The PDK used here is ASAP7 with modified .lib files: the timing, capacitance and power values were changed, while the .lef, .gds and wire RC files are unchanged. All results below are for the modified .lib, and differ from what the original PDK gives.

`src/rtl/line_check_sched.sv`:
```
// Shares one external LineCheck across the six edges of a tetrahedron wireframe.
// Pending/active vertex banks commit on frame_start; each pixel yields a 6-bit on-line mask.
module line_check_sched #(
    parameter int unsigned W = 21
) (
    input  logic                clk,
    input  logic                rst_n,
    input  logic                frame_start_i,
    input  logic                vtx_we_i,
    input  logic [1:0]          vtx_idx_i,
    input  logic signed [W-1:0] vtx_x_i,
    input  logic signed [W-1:0] vtx_y_i,
    input  logic [5:0]          edge_en_i,
    input  logic                pix_valid_i,
    output logic                pix_ready_o,
    input  logic signed [W-1:0] pix_h_i,
    input  logic signed [W-1:0] pix_v_i,
    output logic signed [W-1:0] line_h_o,
    output logic signed [W-1:0] line_v_o,
    output logic signed [W-1:0] line_ax_o,
    output logic signed [W-1:0] line_ay_o,
    output logic signed [W-1:0] line_bx_o,
    output logic signed [W-1:0] line_by_o,
    input  logic                line_on_i,
    output logic                res_valid_o,
    input  logic                res_ready_i,
    output logic [5:0]          res_mask_o,
    output logic                res_any_o
);

    typedef enum logic [1:0] {StIdle, StEval, StResult} state_e;

    state_e              state_q;
    logic [2:0]          edge_idx_q;
    logic signed [W-1:0] pend_x_q [4];
    logic signed [W-1:0] pend_y_q [4];
    logic signed [W-1:0] pend_x_d [4];
    logic signed [W-1:0] pend_y_d [4];
    logic signed [W-1:0] act_x_q  [4];
    logic signed [W-1:0] act_y_q  [4];
    logic signed [W-1:0] pix_h_q;
    logic signed [W-1:0] pix_v_q;
    logic                commit_pend_q;
    logic                res_valid_q;
    logic [5:0]          mask_q;
    logic                do_commit;
    logic                accept;
    logic [1:0]          sel_a;
    logic [1:0]          sel_b;

    // Same-cycle write is folded in so a commit in that cycle captures it.
    always_comb begin
        pend_x_d = pend_x_q;
        pend_y_d = pend_y_q;
        if (vtx_we_i) begin
            pend_x_d[vtx_idx_i] = vtx_x_i;
            pend_y_d[vtx_idx_i] = vtx_y_i;
        end
    end

    always_comb begin
        sel_a = 2'd0;
        sel_b = 2'd1;
        case (edge_idx_q)
            3'd0:    begin sel_a = 2'd0; sel_b = 2'd1; end
            3'd1:    begin sel_a = 2'd0; sel_b = 2'd2; end
            3'd2:    begin sel_a = 2'd0; sel_b = 2'd3; end
            3'd3:    begin sel_a = 2'd1; sel_b = 2'd2; end
            3'd4:    begin sel_a = 2'd1; sel_b = 2'd3; end
            3'd5:    begin sel_a = 2'd2; sel_b = 2'd3; end
            default: begin sel_a = 2'd0; sel_b = 2'd1; end
        endcase
    end

    assign do_commit   = (state_q == StIdle) && (commit_pend_q || frame_start_i);
    assign accept      = (state_q == StIdle) && pix_valid_i;
    assign pix_ready_o = (state_q == StIdle);
    assign line_h_o    = pix_h_q;
    assign line_v_o    = pix_v_q;
    assign line_ax_o   = act_x_q[sel_a];
    assign line_ay_o   = act_y_q[sel_a];
    assign line_bx_o   = act_x_q[sel_b];
    assign line_by_o   = act_y_q[sel_b];
    assign res_valid_o = res_valid_q;
    assign res_mask_o  = mask_q;
    assign res_any_o   = |mask_q;

    always_ff @(posedge clk or negedge rst_n) begin
        if (!rst_n) begin
            state_q       <= StIdle;
            edge_idx_q    <= 3'd0;
            commit_pend_q <= 1'b0;
            res_valid_q   <= 1'b0;
            mask_q        <= 6'd0;
            pix_h_q       <= '0;
            pix_v_q       <= '0;
            for (int i = 0; i < 4; i++) begin
                pend_x_q[i] <= '0;
                pend_y_q[i] <= '0;
                act_x_q[i]  <= '0;
                act_y_q[i]  <= '0;
            end
        end else begin
            pend_x_q <= pend_x_d;
            pend_y_q <= pend_y_d;
            if (do_commit) begin
                act_x_q       <= pend_x_d;
                act_y_q       <= pend_y_d;
                commit_pend_q <= 1'b0;
            end else if (frame_start_i) begin
                commit_pend_q <= 1'b1;
            end

            case (state_q)
                StIdle: begin
                    if (accept) begin
                        pix_h_q    <= pix_h_i;
                        pix_v_q    <= pix_v_i;
                        mask_q     <= 6'd0;
                        edge_idx_q <= 3'd0;
                        state_q    <= StEval;
                    end
                end
                StEval: begin
                    mask_q[edge_idx_q] <= line_on_i & edge_en_i[edge_idx_q];
                    if (edge_idx_q == 3'd5) begin
                        edge_idx_q  <= 3'd0;
                        res_valid_q <= 1'b1;
                        state_q     <= StResult;
                    end else begin
                        edge_idx_q <= edge_idx_q + 3'd1;
                    end
                end
                StResult: begin
                    if (res_ready_i) begin
                        res_valid_q <= 1'b0;
                        state_q     <= StIdle;
                    end
                end
                default: state_q <= StIdle;
            endcase
        end
    end

endmodule
```
`config.mk`:
```
export PLATFORM = asap7
export DESIGN_NAME = line_check_sched
export DESIGN_NICKNAME = d
export VERILOG_FILES = /design/src/rtl/line_check_sched.sv
export SDC_FILE = /design/constraint.sdc
export NUM_CORES = 1
export LEC_CHECK = 0
export BC_NLDM_LIB_FILES = /design/modified/asap7sc7p5t_AO_RVT_FF_nldm_211120.lib /design/modified/asap7sc7p5t_INVBUF_RVT_FF_nldm_220122.lib /design/modified/asap7sc7p5t_OA_RVT_FF_nldm_211120.lib /design/modified/asap7sc7p5t_SIMPLE_RVT_FF_nldm_211120.lib /design/modified/asap7sc7p5t_SEQ_RVT_FF_nldm_220123.lib
export BUFFER_PORTS_ARGS = -buffer_cell BUFx2_ASAP7_75t_R
export CAP_MARGIN = 20
export CORE_ASPECT_RATIO = 1.1
export CORE_MARGIN = 2
export CORE_UTILIZATION = 59
export CORNER = BC
export DETAILED_ROUTE_END_ITERATION = 8
export HOLD_SLACK_MARGIN = 8.0
export PLACE_DENSITY_LB_ADDON = 0.3
export SLEW_MARGIN = 20
export SYNTH_ARGS = -nofsm -noshare
export SYNTH_HDL_FRONTEND = slang
export SYNTH_SLANG_ARGS = --single-unit
```
`constraint.sdc`:
```
# times in ps, capacitances in fF
create_clock -name clk -period 512 [get_ports clk]
set_input_delay 102.4 -clock clk [delete_from_list [all_inputs] [get_ports clk]]
set_output_delay 102.4 -clock clk [all_outputs]
set_load 1 [all_outputs]
```
`asap7_excerpts/config.mk`:
```
# From asap7/config.mk (excerpt)
# The design's config.mk overrides what is set with ?=.
export DONT_USE_CELLS          = *x1p*_ASAP7* *xp*_ASAP7*
export DONT_USE_CELLS          += SDF* ICG*
export IO_PLACER_H             ?= M4
export IO_PLACER_V             ?= M5
export PLACE_DENSITY ?= 0.60
export MIN_ROUTING_LAYER       ?= M2
export MIN_CLK_ROUTING_LAYER   ?= M4
export MAX_ROUTING_LAYER       ?= M7
```
`asap7_excerpts/tech.lef`:
```
# From asap7/lef/asap7_tech_1x_201209.lef (excerpt)
LAYER M2
  TYPE ROUTING ;
  DIRECTION HORIZONTAL ;
  WIDTH 0.018 ;
  PITCH 0.045 0.036 ;
END M2
LAYER M3
  TYPE ROUTING ;
  DIRECTION VERTICAL ;
  PITCH 0.036 ;
  WIDTH 0.018 ;
END M3
LAYER M4
  TYPE ROUTING ;
  DIRECTION HORIZONTAL ;
  PITCH 0.048 ;
  WIDTH 0.024 ;
END M4
LAYER M5
  TYPE ROUTING ;
  DIRECTION VERTICAL ;
  PITCH 0.048 ;
  WIDTH 0.024 ;
END M5
LAYER M6
  TYPE ROUTING ;
  DIRECTION HORIZONTAL ;
  PITCH 0.064 ;
  WIDTH 0.032 ;
END M6
LAYER M7
  TYPE ROUTING ;
  DIRECTION VERTICAL ;
  PITCH 0.064 ;
  WIDTH 0.032 ;
  TYPE ROUTING ;
  DIRECTION VERTICAL ;
END M7
# From asap7/lef/asap7sc7p5t_28_R_1x_220121a.lef (excerpt)
SITE asap7sc7p5t
  CLASS CORE ;
  SIZE 0.054 BY 0.270 ;
END asap7sc7p5t
```
`asap7_excerpts/setRC.tcl`:
```
# From asap7/setRC.tcl (excerpt)
# kohm/um and fF/um, for estimates until the routed wires are extracted.
set_layer_rc -layer M2 -resistance 4.62311E-02 -capacitance 1.84542E-01
set_layer_rc -layer M3 -resistance 3.63251E-02 -capacitance 1.53955E-01
set_layer_rc -layer M4 -resistance 2.03083E-02 -capacitance 1.89434E-01
set_layer_rc -layer M5 -resistance 1.93005E-02 -capacitance 1.71593E-01
set_layer_rc -layer M6 -resistance 1.18619E-02 -capacitance 1.76146E-01
set_layer_rc -layer M7 -resistance 1.25311E-02 -capacitance 1.47030E-01
set_wire_rc -signal -resistance 3.23151E-02 -capacitance 1.73323E-01
set_wire_rc -clock -resistance 5.13971E-02 -capacitance 1.44549E-01
```
`asap7_excerpts/modified/cells.lib`:
```
/* Modified .lib (not the original ASAP7 values) */
/* Excerpt of the modified library that the flow read. It holds, for a selection of cell families,
   the type with the most total area after synthesis. Some cells of the worst setup path after
   layout are included. Some of that path's arcs have their delay table, with only the index points
   near the path's slews and loads. Where several tables fit an arc's edges, the slowest sets its
   delay; tables that set no delay on this path are left out. The other tables are samples, cut to
   their first index points. Units and nominal conditions, the same in each file, are given once.
   Everything else is left out. */
/* /design/modified/asap7sc7p5t_AO_RVT_FF_nldm_211120.lib (modified) */
library (asap7sc7p5t_AO_RVT_FF_nldm_211120) {
  delay_model : table_lookup;
  capacitive_load_unit (1,ff);
  leakage_power_unit : "1pW";
  time_unit : "1ps";
  voltage_unit : "1V";
  input_threshold_pct_fall : 50;
  input_threshold_pct_rise : 50;
  nom_voltage : 0.77;
  output_threshold_pct_fall : 50;
  output_threshold_pct_rise : 50;
  slew_lower_threshold_pct_fall : 10;
  slew_lower_threshold_pct_rise : 10;
  slew_upper_threshold_pct_fall : 90;
  slew_upper_threshold_pct_rise : 90;
  lu_table_template (delay_template_7x7_x1) {
    variable_1 : input_net_transition;
    variable_2 : total_output_net_capacitance;
  }
  power_lut_template (power_template_7x7_x1) {
    variable_1 : input_transition_time;
    variable_2 : total_output_net_capacitance;
  }
  cell (AO21x1_ASAP7_75t_R) {
    area : 0.08748;
    leakage_power () {
      value : 175.512;
    }
    pin (Y) {
      direction : output;
      function : "(A1 * A2) + (B)";
      internal_power () {
        related_pin : "B";
        when : "(!A1 * !A2)";
        rise_power (power_template_7x7_x1) {
          index_1 ("5, 10, 20");
          index_2 ("0.72, 1.44");
          values ( \
            "0.113352, 0.118685", \
            "0.10791, 0.112298", \
            "0.104723, 0.1087" \
          );
        }
      }
    }
    pin (A1) {
      direction : input;
      capacitance : 0.644808;
      rise_capacitance : 0.644808;
      fall_capacitance : 0.636061;
    }
    pin (A2) {
      direction : input;
      capacitance : 0.65954;
      rise_capacitance : 0.65954;
      fall_capacitance : 0.659361;
    }
    pin (B) {
      direction : input;
      capacitance : 0.659842;
      rise_capacitance : 0.651891;
      fall_capacitance : 0.659842;
    }
  }
  cell (AO31x2_ASAP7_75t_R) {
    area : 0.23328;
    pin (Y) {
      direction : output;
      function : "(A1 * A2 * A3) + (B)";
      timing () {
        related_pin : "B";
        timing_sense : positive_unate;
        timing_type : combinational;
        when : "(A1 * A2 * !A3)";
        cell_rise (delay_template_7x7_x1) {
          index_1 ("10, 20, 40");
          index_2 ("1.44, 2.88, 5.76");
          values ( \
            "20.4072, 23.433, 28.5394", \
            "23.5848, 26.6733, 31.7831", \
            "28.8511, 32.0391, 37.2402" \
          );
        }
      }
    }
    pin (A1) {
      direction : input;
      capacitance : 1.28607;
      rise_capacitance : 1.26905;
      fall_capacitance : 1.28607;
    }
    pin (A2) {
      direction : input;
      capacitance : 1.20398;
      rise_capacitance : 1.20398;
      fall_capacitance : 1.20227;
    }
    pin (A3) {
      direction : input;
      capacitance : 1.1935;
      rise_capacitance : 1.1935;
      fall_capacitance : 1.19187;
    }
    pin (B) {
      direction : input;
      capacitance : 1.03581;
      rise_capacitance : 1.03581;
      fall_capacitance : 1.0351;
    }
  }
}
/* /design/modified/asap7sc7p5t_INVBUF_RVT_FF_nldm_220122.lib (modified) */
library (asap7sc7p5t_INVBUF_RVT_FF_nldm_211120) {
  lu_table_template (delay_template_7x7_x1) {
    variable_1 : input_net_transition;
    variable_2 : total_output_net_capacitance;
  }
  cell (BUFx2_ASAP7_75t_R) {
    area : 0.0729;
    leakage_power () {
      value : 156.561;
    }
    pin (Y) {
      direction : output;
      function : "A";
      timing () {
        related_pin : "A";
        timing_sense : positive_unate;
        timing_type : combinational;
        cell_rise (delay_template_7x7_x1) {
          index_1 ("5, 10, 20");
          index_2 ("1.44, 2.88, 5.76");
          values ( \
            "16.4262, 19.3866, 24.636", \
            "18.4, 21.3528, 26.6054", \
            "21.8979, 24.8323, 30.0716" \
          );
        }
      }
    }
    pin (A) {
      direction : input;
      capacitance : 0.542419;
      rise_capacitance : 0.542419;
      fall_capacitance : 0.542104;
    }
  }
  cell (BUFx3_ASAP7_75t_R) {
    area : 0.08748;
    pin (Y) {
      direction : output;
      function : "A";
      timing () {
        related_pin : "A";
        timing_sense : positive_unate;
        timing_type : combinational;
        cell_fall (delay_template_7x7_x1) {
          index_1 ("40, 80");
          index_2 ("2.88, 5.76, 11.52, 23.04");
          values ( \
            "29.6877, 33.3166, 39.5977, 51.2786", \
            "38.1421, 41.9776, 48.406, 60.1768" \
          );
        }
      }
    }
    pin (A) {
      direction : input;
      capacitance : 0.651902;
      rise_capacitance : 0.651764;
      fall_capacitance : 0.651902;
    }
  }
  cell (INVx1_ASAP7_75t_R) {
    area : 0.04374;
    leakage_power () {
      value : 78.605;
    }
    pin (Y) {
      direction : output;
      function : "!A";
      timing () {
        related_pin : "A";
        timing_sense : negative_unate;
        timing_type : combinational;
        cell_rise (delay_template_7x7_x1) {
          index_1 ("5, 10");
          index_2 ("0.72, 1.44");
          values ( \
            "5.3025, 7.31871", \
            "6.81146, 9.03558" \
          );
        }
      }
    }
    pin (A) {
      direction : input;
      capacitance : 0.731576;
      rise_capacitance : 0.731535;
      fall_capacitance : 0.731576;
    }
  }
}
/* /design/modified/asap7sc7p5t_OA_RVT_FF_nldm_211120.lib (modified) */
library (asap7sc7p5t_OA_RVT_FF_nldm_211120) {
  lu_table_template (delay_template_7x7_x1) {
    variable_1 : input_net_transition;
    variable_2 : total_output_net_capacitance;
  }
  cell (OA21x2_ASAP7_75t_R) {
    area : 0.10206;
    leakage_power () {
      value : 156.279;
    }
    pin (Y) {
      direction : output;
      function : "(A1 * B) + (A2 * B)";
      timing () {
        related_pin : "A1";
        timing_sense : positive_unate;
        timing_type : combinational;
        cell_rise (delay_template_7x7_x1) {
          index_1 ("5, 10, 20");
          index_2 ("1.44, 2.88, 5.76");
          values ( \
            "18.4627, 21.45, 26.5668", \
            "20.1879, 23.1758, 28.2887", \
            "23.4955, 26.4526, 31.5551" \
          );
        }
      }
    }
    pin (A1) {
      direction : input;
      capacitance : 0.568888;
      rise_capacitance : 0.56131;
      fall_capacitance : 0.568888;
    }
    pin (A2) {
      direction : input;
      capacitance : 0.596611;
      rise_capacitance : 0.596611;
      fall_capacitance : 0.596547;
    }
    pin (B) {
      direction : input;
      capacitance : 0.585415;
      rise_capacitance : 0.585415;
      fall_capacitance : 0.578912;
    }
  }
}
/* /design/modified/asap7sc7p5t_SIMPLE_RVT_FF_nldm_211120.lib (modified) */
library (asap7sc7p5t_SIMPLE_RVT_FF_nldm_250407) {
  lu_table_template (delay_template_7x7) {
    variable_1 : input_net_transition;
    variable_2 : total_output_net_capacitance;
  }
  power_lut_template (power_template_7x7) {
    variable_1 : input_transition_time;
    variable_2 : total_output_net_capacitance;
  }
  cell (AND2x2_ASAP7_75t_R) {
    area : 0.08748;
    cell_leakage_power : 164.501;
    leakage_power () {
      value : 164.501;
    }
    pin (Y) {
      direction : output;
      function : "(A * B)";
      timing () {
        related_pin : "A";
        timing_sense : positive_unate;
        timing_type : combinational;
        cell_rise (delay_template_7x7) {
          index_1 ("5, 10, 20");
          index_2 ("1.44, 2.88");
          values ( \
            "18.1782, 21.2908", \
            "19.3915, 22.5012", \
            "21.5569, 24.6831" \
          );
        }
      }
    }
    pin (A) {
      direction : input;
      capacitance : 0.41849;
      rise_capacitance : 0.41849;
      fall_capacitance : 0.410135;
    }
    pin (B) {
      direction : input;
      capacitance : 0.426988;
      rise_capacitance : 0.426343;
      fall_capacitance : 0.426988;
    }
  }
  cell (NAND2x1_ASAP7_75t_R) {
    area : 0.08748;
    cell_leakage_power : 116.106;
    leakage_power () {
      value : 116.106;
    }
    pin (Y) {
      direction : output;
      function : "(!A) + (!B)";
      timing () {
        related_pin : "A";
        timing_sense : negative_unate;
        timing_type : combinational;
        cell_rise (delay_template_7x7) {
          index_1 ("5, 10");
          index_2 ("0.72, 1.44");
          values ( \
            "8.99573, 11.3184", \
            "10.897, 13.2335" \
          );
        }
      }
    }
    pin (A) {
      direction : input;
      capacitance : 0.895553;
      rise_capacitance : 0.895553;
      fall_capacitance : 0.867607;
    }
    pin (B) {
      direction : input;
      capacitance : 0.896856;
      rise_capacitance : 0.89552;
      fall_capacitance : 0.896856;
    }
  }
  cell (NOR2x1_ASAP7_75t_R) {
    area : 0.08748;
    cell_leakage_power : 116.517;
    leakage_power () {
      value : 116.517;
    }
    pin (Y) {
      direction : output;
      function : "(!A * !B)";
      timing () {
        related_pin : "B";
        timing_sense : negative_unate;
        timing_type : combinational;
        cell_rise (delay_template_7x7) {
          index_1 ("40, 80, 160");
          index_2 ("0.72, 1.44");
          values ( \
            "13.5551, 17.8248", \
            "17.2184, 22.8086", \
            "22.163, 29.4216" \
          );
        }
      }
      internal_power () {
        related_pin : "B";
        rise_power (power_template_7x7) {
          index_1 ("5, 10, 20");
          index_2 ("0.72, 1.44");
          values ( \
            "0.507016, 0.518733", \
            "0.493989, 0.503706", \
            "0.491687, 0.496617" \
          );
        }
      }
    }
    pin (A) {
      direction : input;
      capacitance : 1.14391;
      rise_capacitance : 1.10539;
      fall_capacitance : 1.14391;
    }
    pin (B) {
      direction : input;
      capacitance : 1.1594;
      rise_capacitance : 1.1594;
      fall_capacitance : 1.15734;
    }
  }
  cell (OR3x4_ASAP7_75t_R) {
    area : 0.13122;
    pin (Y) {
      direction : output;
      function : "(A) + (B) + (C)";
      timing () {
        related_pin : "C";
        timing_sense : positive_unate;
        timing_type : combinational;
        cell_fall (delay_template_7x7) {
          index_1 ("5, 10, 20, 40");
          index_2 ("46.08, 92.16, 184.32");
          values ( \
            "65.7121, 93.0529, 146.205", \
            "66.6342, 93.9545, 147.134", \
            "68.2799, 95.6602, 148.804", \
            "71.5237, 98.8487, 152.004" \
          );
        }
      }
    }
    pin (A) {
      direction : input;
      capacitance : 0.61518;
      rise_capacitance : 0.61518;
      fall_capacitance : 0.614323;
    }
    pin (B) {
      direction : input;
      capacitance : 0.576511;
      rise_capacitance : 0.565252;
      fall_capacitance : 0.576511;
    }
    pin (C) {
      direction : input;
      capacitance : 0.603738;
      rise_capacitance : 0.591885;
      fall_capacitance : 0.603738;
    }
  }
  cell (OR4x1_ASAP7_75t_R) {
    area : 0.10206;
    cell_leakage_power : 100.386;
    leakage_power () {
      value : 100.386;
    }
    pin (Y) {
      direction : output;
      function : "(A) + (B) + (C) + (D)";
    }
    pin (A) {
      direction : input;
      capacitance : 0.617514;
      rise_capacitance : 0.617514;
      fall_capacitance : 0.616057;
    }
    pin (B) {
      direction : input;
      capacitance : 0.576826;
      rise_capacitance : 0.566015;
      fall_capacitance : 0.576826;
    }
    pin (C) {
      direction : input;
      capacitance : 0.575594;
      rise_capacitance : 0.563686;
      fall_capacitance : 0.575594;
    }
    pin (D) {
      direction : input;
      capacitance : 0.592616;
      rise_capacitance : 0.57967;
      fall_capacitance : 0.592616;
    }
  }
  cell (TIEHIx1_ASAP7_75t_R) {
    area : 0.04374;
    cell_leakage_power : 1.18484;
    leakage_power () {
      value : 1.18484;
    }
    pin (H) {
      direction : output;
      function : "1";
    }
  }
}
/* /design/modified/asap7sc7p5t_SEQ_RVT_FF_nldm_220123.lib (modified) */
library (asap7sc7p5t_SEQ_RVT_FF_nldm_220123) {
  lu_table_template (delay_template_7x7) {
    variable_1 : input_net_transition;
    variable_2 : total_output_net_capacitance;
  }
  power_lut_template (passive_power_template_7x1) {
    variable_1 : input_transition_time;
  }
  cell (DFFASRHQNx1_ASAP7_75t_R) {
    area : 0.37908;
    leakage_power () {
      value : 392.782;
    }
    pin (QN) {
      direction : output;
      function : "IQN";
      timing () {
        related_pin : "CLK";
        timing_sense : non_unate;
        timing_type : rising_edge;
        cell_fall (delay_template_7x7) {
          index_1 ("10, 20");
          index_2 ("2.88, 5.76");
          values ( \
            "59.8852, 71.8269", \
            "63.3629, 75.3052" \
          );
        }
      }
    }
    pin (CLK) {
      direction : input;
      capacitance : 0.508184;
      rise_capacitance : 0.508184;
      fall_capacitance : 0.507988;
      internal_power () {
        when : "(!D * !RESETN * !SETN * !QN)";
        rise_power (passive_power_template_7x1) {
          index_1 ("5, 10, 20");
          values ( \
            "0.32112, 0.316474, 0.311973" \
          );
        }
      }
    }
    pin (D) {
      direction : input;
      capacitance : 0.629663;
      rise_capacitance : 0.629663;
      fall_capacitance : 0.626716;
    }
    pin (RESETN) {
      direction : input;
      capacitance : 0.810938;
      rise_capacitance : 0.810938;
      fall_capacitance : 0.808306;
    }
    pin (SETN) {
      direction : input;
      capacitance : 1.1761;
      rise_capacitance : 1.17373;
      fall_capacitance : 1.1761;
    }
    ff (IQN,IQNN) {
      clear : "!SETN";
      clocked_on : "CLK";
      next_state : "!D";
      preset : "!RESETN";
    }
  }
}
```
# results with the modified .lib
# Use of the excerpt's cells after synthesis
[synth_cells_by_type]
columns = ["cell", "n", "total_area_um2"]
rows = [
  ["DFFASRHQNx1", 391, 148.220],
  ["AO21x1", 254, 22.220],
  ["NOR2x1", 209, 18.283],
  ["OA21x2", 137, 13.982],
  ["AO31x2", 42, 9.798],
  ["INVx1", 184, 8.048],
  ["AND2x2", 87, 7.611],
  ["BUFx2", 98, 7.144],
  ["NAND2x1", 54, 4.724],
  ["OR4x1", 45, 4.593],
  ["BUFx3", 37, 3.237],
  ["TIEHIx1", 1, 0.044],
  ["types not in the excerpt (21)", 358, 40.328],
  ["all cells", 1897, 288.232],
]

# Worst setup path after layout, arc by arc
# With extracted wires. A load is pins plus wire; the timer also models wire resistance, so a delay can differ from the table's value at that load.
[layout_path_start]
path_kind = "register to output"
launch_clk_at_ps = 89.6
[layout_arcs]
columns = ["cell", "pins", "edge_in_out", "wire_delay_in_ps", "in_slew_ps", "load_cap_fF", "arc_delay_ps", "t_out_ps"]
rows = [
  ["DFFASRHQNx1", "CLK -> QN", "rise -> fall", 0.0, 17.5, 5.09, 71.5, 161.1],
  ["BUFx3", "A -> Y", "fall -> fall", 0.2, 48.5, 6.17, 35.5, 196.7],
  ["OR3x4", "C -> Y", "fall -> fall", 0.3, 19.1, 49.38, 56.8, 253.9],
  ["BUFx6f", "A -> Y", "fall -> fall", 10.6, 86.6, 29.10, 46.0, 310.5],
  ["NOR2x1", "B -> Y", "fall -> rise", 13.1, 58.2, 1.20, 18.4, 342.0],
  ["AO31x2", "B -> Y", "rise -> rise", 0.1, 24.0, 0.66, 23.0, 365.1],
  ["BUFx2", "A -> Y", "rise -> rise", 0.1, 8.4, 1.36, 17.5, 382.7],
]
[layout_capture]
arrival_ps = 382.9
required_ps = 409.6
slack_ps = 26.7

# results with the modified .lib
==> key figures <==
Clock network
  • CTS tree: done
  • Worst-path clk slew: 17 ps
  • Post-CTS Hold Buffers: 0
  • Clock latency on the worst-skew pair: 92 ps
  • Total CTS buffers: 22
  • CTS Root Cell: BUFx8
  • CTS sink cnt: 391
  • H-Tree Level Count: 1
  • Clock buffer depth: 3

Setup path
  • Critical Path Max Stage Delay: 71 ps
  • Crit Path Max Fanout: 33
  • Startpoint types: flip-flop
  • Worst path cell trace: BUFx3 > OR3x4 > BUFx6f > NOR2x1 > AO31x2 > BUFx2
  • Crit path max-delay cell type: DFFASRHQNx1
  • R2r worst-path depth: 5
  • Critical Path End Type: primary output
  • Worst EP arrival: 383 ps
  • WP data required: 410 ps
  • Setup CP Type: flip-flop to primary output

Yosys
  • Avg Synthesized Cell Area: 0.152 µm²
  • Sequential-to-total area share from yosys stat: 51.4%
  • Synth Instances: 1897
  • Post-Syn Area: 288 µm²
  • Post-synth top area share: 51.4%
  • Top cells by area, synth: DFFASRHQNx1, AO21x1, NOR2x1
  • Cell taking the most area after synthesis: DFFASRHQNx1
  • Netlist cell types: 33
  • Synth warn: 1
  • #FFs+latches synth: 391

Worst hold path
  • HP Class: primary input to async pin

Power and ir drop
  • Power share of the combinational group: 48.0%
  • Clk network pwr share: 15.8%
  • P_int: 0.00338 W
  • Lkg Pwr: 294 nW
  • Sw Share: 37.8%
  • NetSw: 0.00206 W
  • Sequential Power Share: 36.1%
  • Power per cell area: 16600 nW/µm²
  • Max IR drop VDD: 8150 µV

Global route
  • First-pass GRT wire length: 10100 µm
  • Largest net degree at the start of global routing: 86
  • Total Routing Usage GR: 11.3%
  • GRT Residual Overflow: 0
  • Vias in the first global route: 17809

Timing
  • Final period util: 94.8%
  • RSZ-0062 raised after global routing: false
  • Worst Tran Pin Value: 265 ps
  • Final setup viols: 0
  • Clock Skew: 9.66 ps
  • Max-slew violations: 0
  • Max Clock Freq: 2060 MHz
  • Slew headroom: 17.0%
  • Post-route minimum period: 485 ps
  • Hold Vio Cnt, Final: 0
  • Setup TNS: 0 ps

Floorplanning
  • Starting Density: 59.8%
  • Die footprint: 682 µm²
  • # rows: 85
  • I/O pin cnt: 234
  • Die Height: 27.2 µm
  • Core ar.: 482 µm²
  • Die Wd: 25.1 µm

Placement
  • Hpwl dp: 4440 µm
  • Cells after DPL: 2566
  • Number of buffers added on ports: 233
  • RD Place Congestion: 0.577

Outcome
  • Status: finished, final reports clean

Cells and area
  • Multi-input gate area: 117 µm²
  • FF+latch area: 148 µm²
  • Share of layout cells above drive strength 1: 24.5%
  • Layout Cells excl Fill: 2613
  • Fill cells: 2407
  • Antenna Diode Count: 0
  • P&R area growth vs syn: 13.9%
  • Nets: 2526

Run
  • Max Cap Viol: 0

Drt
  • Detail Route Antenna Nets: 0
  • # DRC: 0
  • First-pass iteration count of the detailed router: 4
  • Initial DRC Count: 571
  • Via density: 7.56
  • Final WL: 6620 µm
  • Via count: 19756
  • Wire length per cell: 2.54 µm
## worst max-delay path, delay by kind of cell, from the launching register on
kind | cells | cell delay, ps
buffers and inverters | 3 | 99
and+or+nand+nor | 2 | 75
DFF | 1 | 71
AOI/OAI and AO/OA | 1 | 23
## through the flow
step                      instance area (µm²)  setup WS (ps)  power, W  utilization (%)  hold slack [ps]
after floorplan                           305            193   0.00400                -             43.4
final                                     328           26.7   0.00544             68.1             6.01
after CTS                                 328          0.679   0.00545             68.0             20.8
after global routing                      328           13.4   0.00562             68.1             10.1
after detailed placement                  317           98.0   0.00459             65.8             46.0
after global placement                    317            104   0.00455             65.8             44.5
## area by class of cell
class,instances,area share [%]
clock inverters,10,0.235
flip-flops and latches,391,45.2
repair buffers,277,6.97
inverters,186,2.49
well taps,170,1.51
multi-input cells,1158,35.6
tie cells,391,5.21
clock buffers,30,2.84
## synthesized netlist by cell type
cell and count:
TIEHIx1 1, AND3x1 52, NOR2x2 1, NOR2x1 209
BUFx12f 11, OR2x2 2, OAI22x1 2, AND2x2 87
AND2x4 2, INVx1 184, AOI21x1 123, NAND3x1 1
AOI211x1 1, AO32x1 2, AND5x1 2, NAND2x1 54
OA22x2 1, OA21x2 137, NAND2x2 1, BUFx6f 11
OR3x1 50, OR4x1 45, BUFx2 98, AO21x1 254
BUFx4f 4, BUFx3 37, OR5x1 1, AO31x2 42
AND4x1 43, OAI21x1 45, INVx2 2, OA221x2 1
DFFASRHQNx1 391
## routing by layer
| layer | up-vias | share of wire [%] | routed length [µm] | global-route usage [%] |
|---|---|---|---|---|
| M2 | 11032 | 34 | 2280 | 27.6 |
| M7 | - | 0 | 0 | 0 |
| M6 | 0 | 0 | 0 | 0 |
| M1 | 6973 | - | - | - |
| M4 | 125 | 15 | 975 | 3.07 |
| M3 | 1626 | 49 | 3240 | 23.1 |
| M5 | 0 | 2.0 | 133 | 1.63 |
## worst paths after layout
check,startpoint,end,slack (ps)
setup / recovery,edge_idx_q[0],line_ay_o[8],27
hold / removal,rst_n,pend_x_q[6],6
setup reg to reg,state_q[0],act_x_q[37],115
hold reg to reg,pend_y_q[57],pend_y_q[57],46
max in group asynchronous,rst_n,pend_y_q[65],313
min in group clk,res_ready_i,state_q[1],26
## cell families (layout without fill, tap and decap cells)
family | after synthesis | in the layout | share of synthesized area (%)
flip-flops | 391 | 391 | 51.4
buffers and inverters | 347 | 503 | 8.15
AND/OR/NAND/NOR | 550 | 550 | 17.3
AO/OA/AOI/OAI | 608 | 608 | 23.1
other | 1 | 391 | 0.0152
## what timing repair did
item                       CTS  global route
setup buffers                4             3
gates resized for setup      0             1
setup endpoints to repair    8            28
## cell usage in the layout, fill, tap and decap left out, types with 20 or more instances in the layout
cell / count
AOI21x1: 123
AND2x2: 87
AND4x1: 43
INVx1: 184
TIEHIx1: 391
AO21x1: 254
OAI21x1: 45
AND3x1: 52
OR3x1: 48
OR4x1: 45
BUFx6f: 25
NAND2x1: 53
BUFx16f: 20
AO31x2: 42
OA21x2: 137
BUFx2: 232
DFFASRHQNx1: 391
NOR2x1: 207
## state kept, by name, summed over array words and instances, names as in the netlist, 2 cells and up
signal / cells
pend_x_q: 84
state_q: 2
act_x_q: 84
line_v_o: 21
res_mask_o: 6
line_h_o: 21
act_y_q: 84
pend_y_q: 84
edge_idx_q: 3
## power by group through the flow
| stage | clock, W | sequential, W | combinational, W |
|---|---|---|---|
| floorplan | 0 | 0.00193 | 0.00206 |
| global placement | 0 | 0.00200 | 0.00255 |
| detailed placement | 0 | 0.00200 | 0.00258 |
| CTS | 0.000867 | 0.00197 | 0.00261 |
| global route | 0.000897 | 0.00198 | 0.00274 |
| finish | 0.000862 | 0.00197 | 0.00262 |
Power figures use the tool's default switching activity.
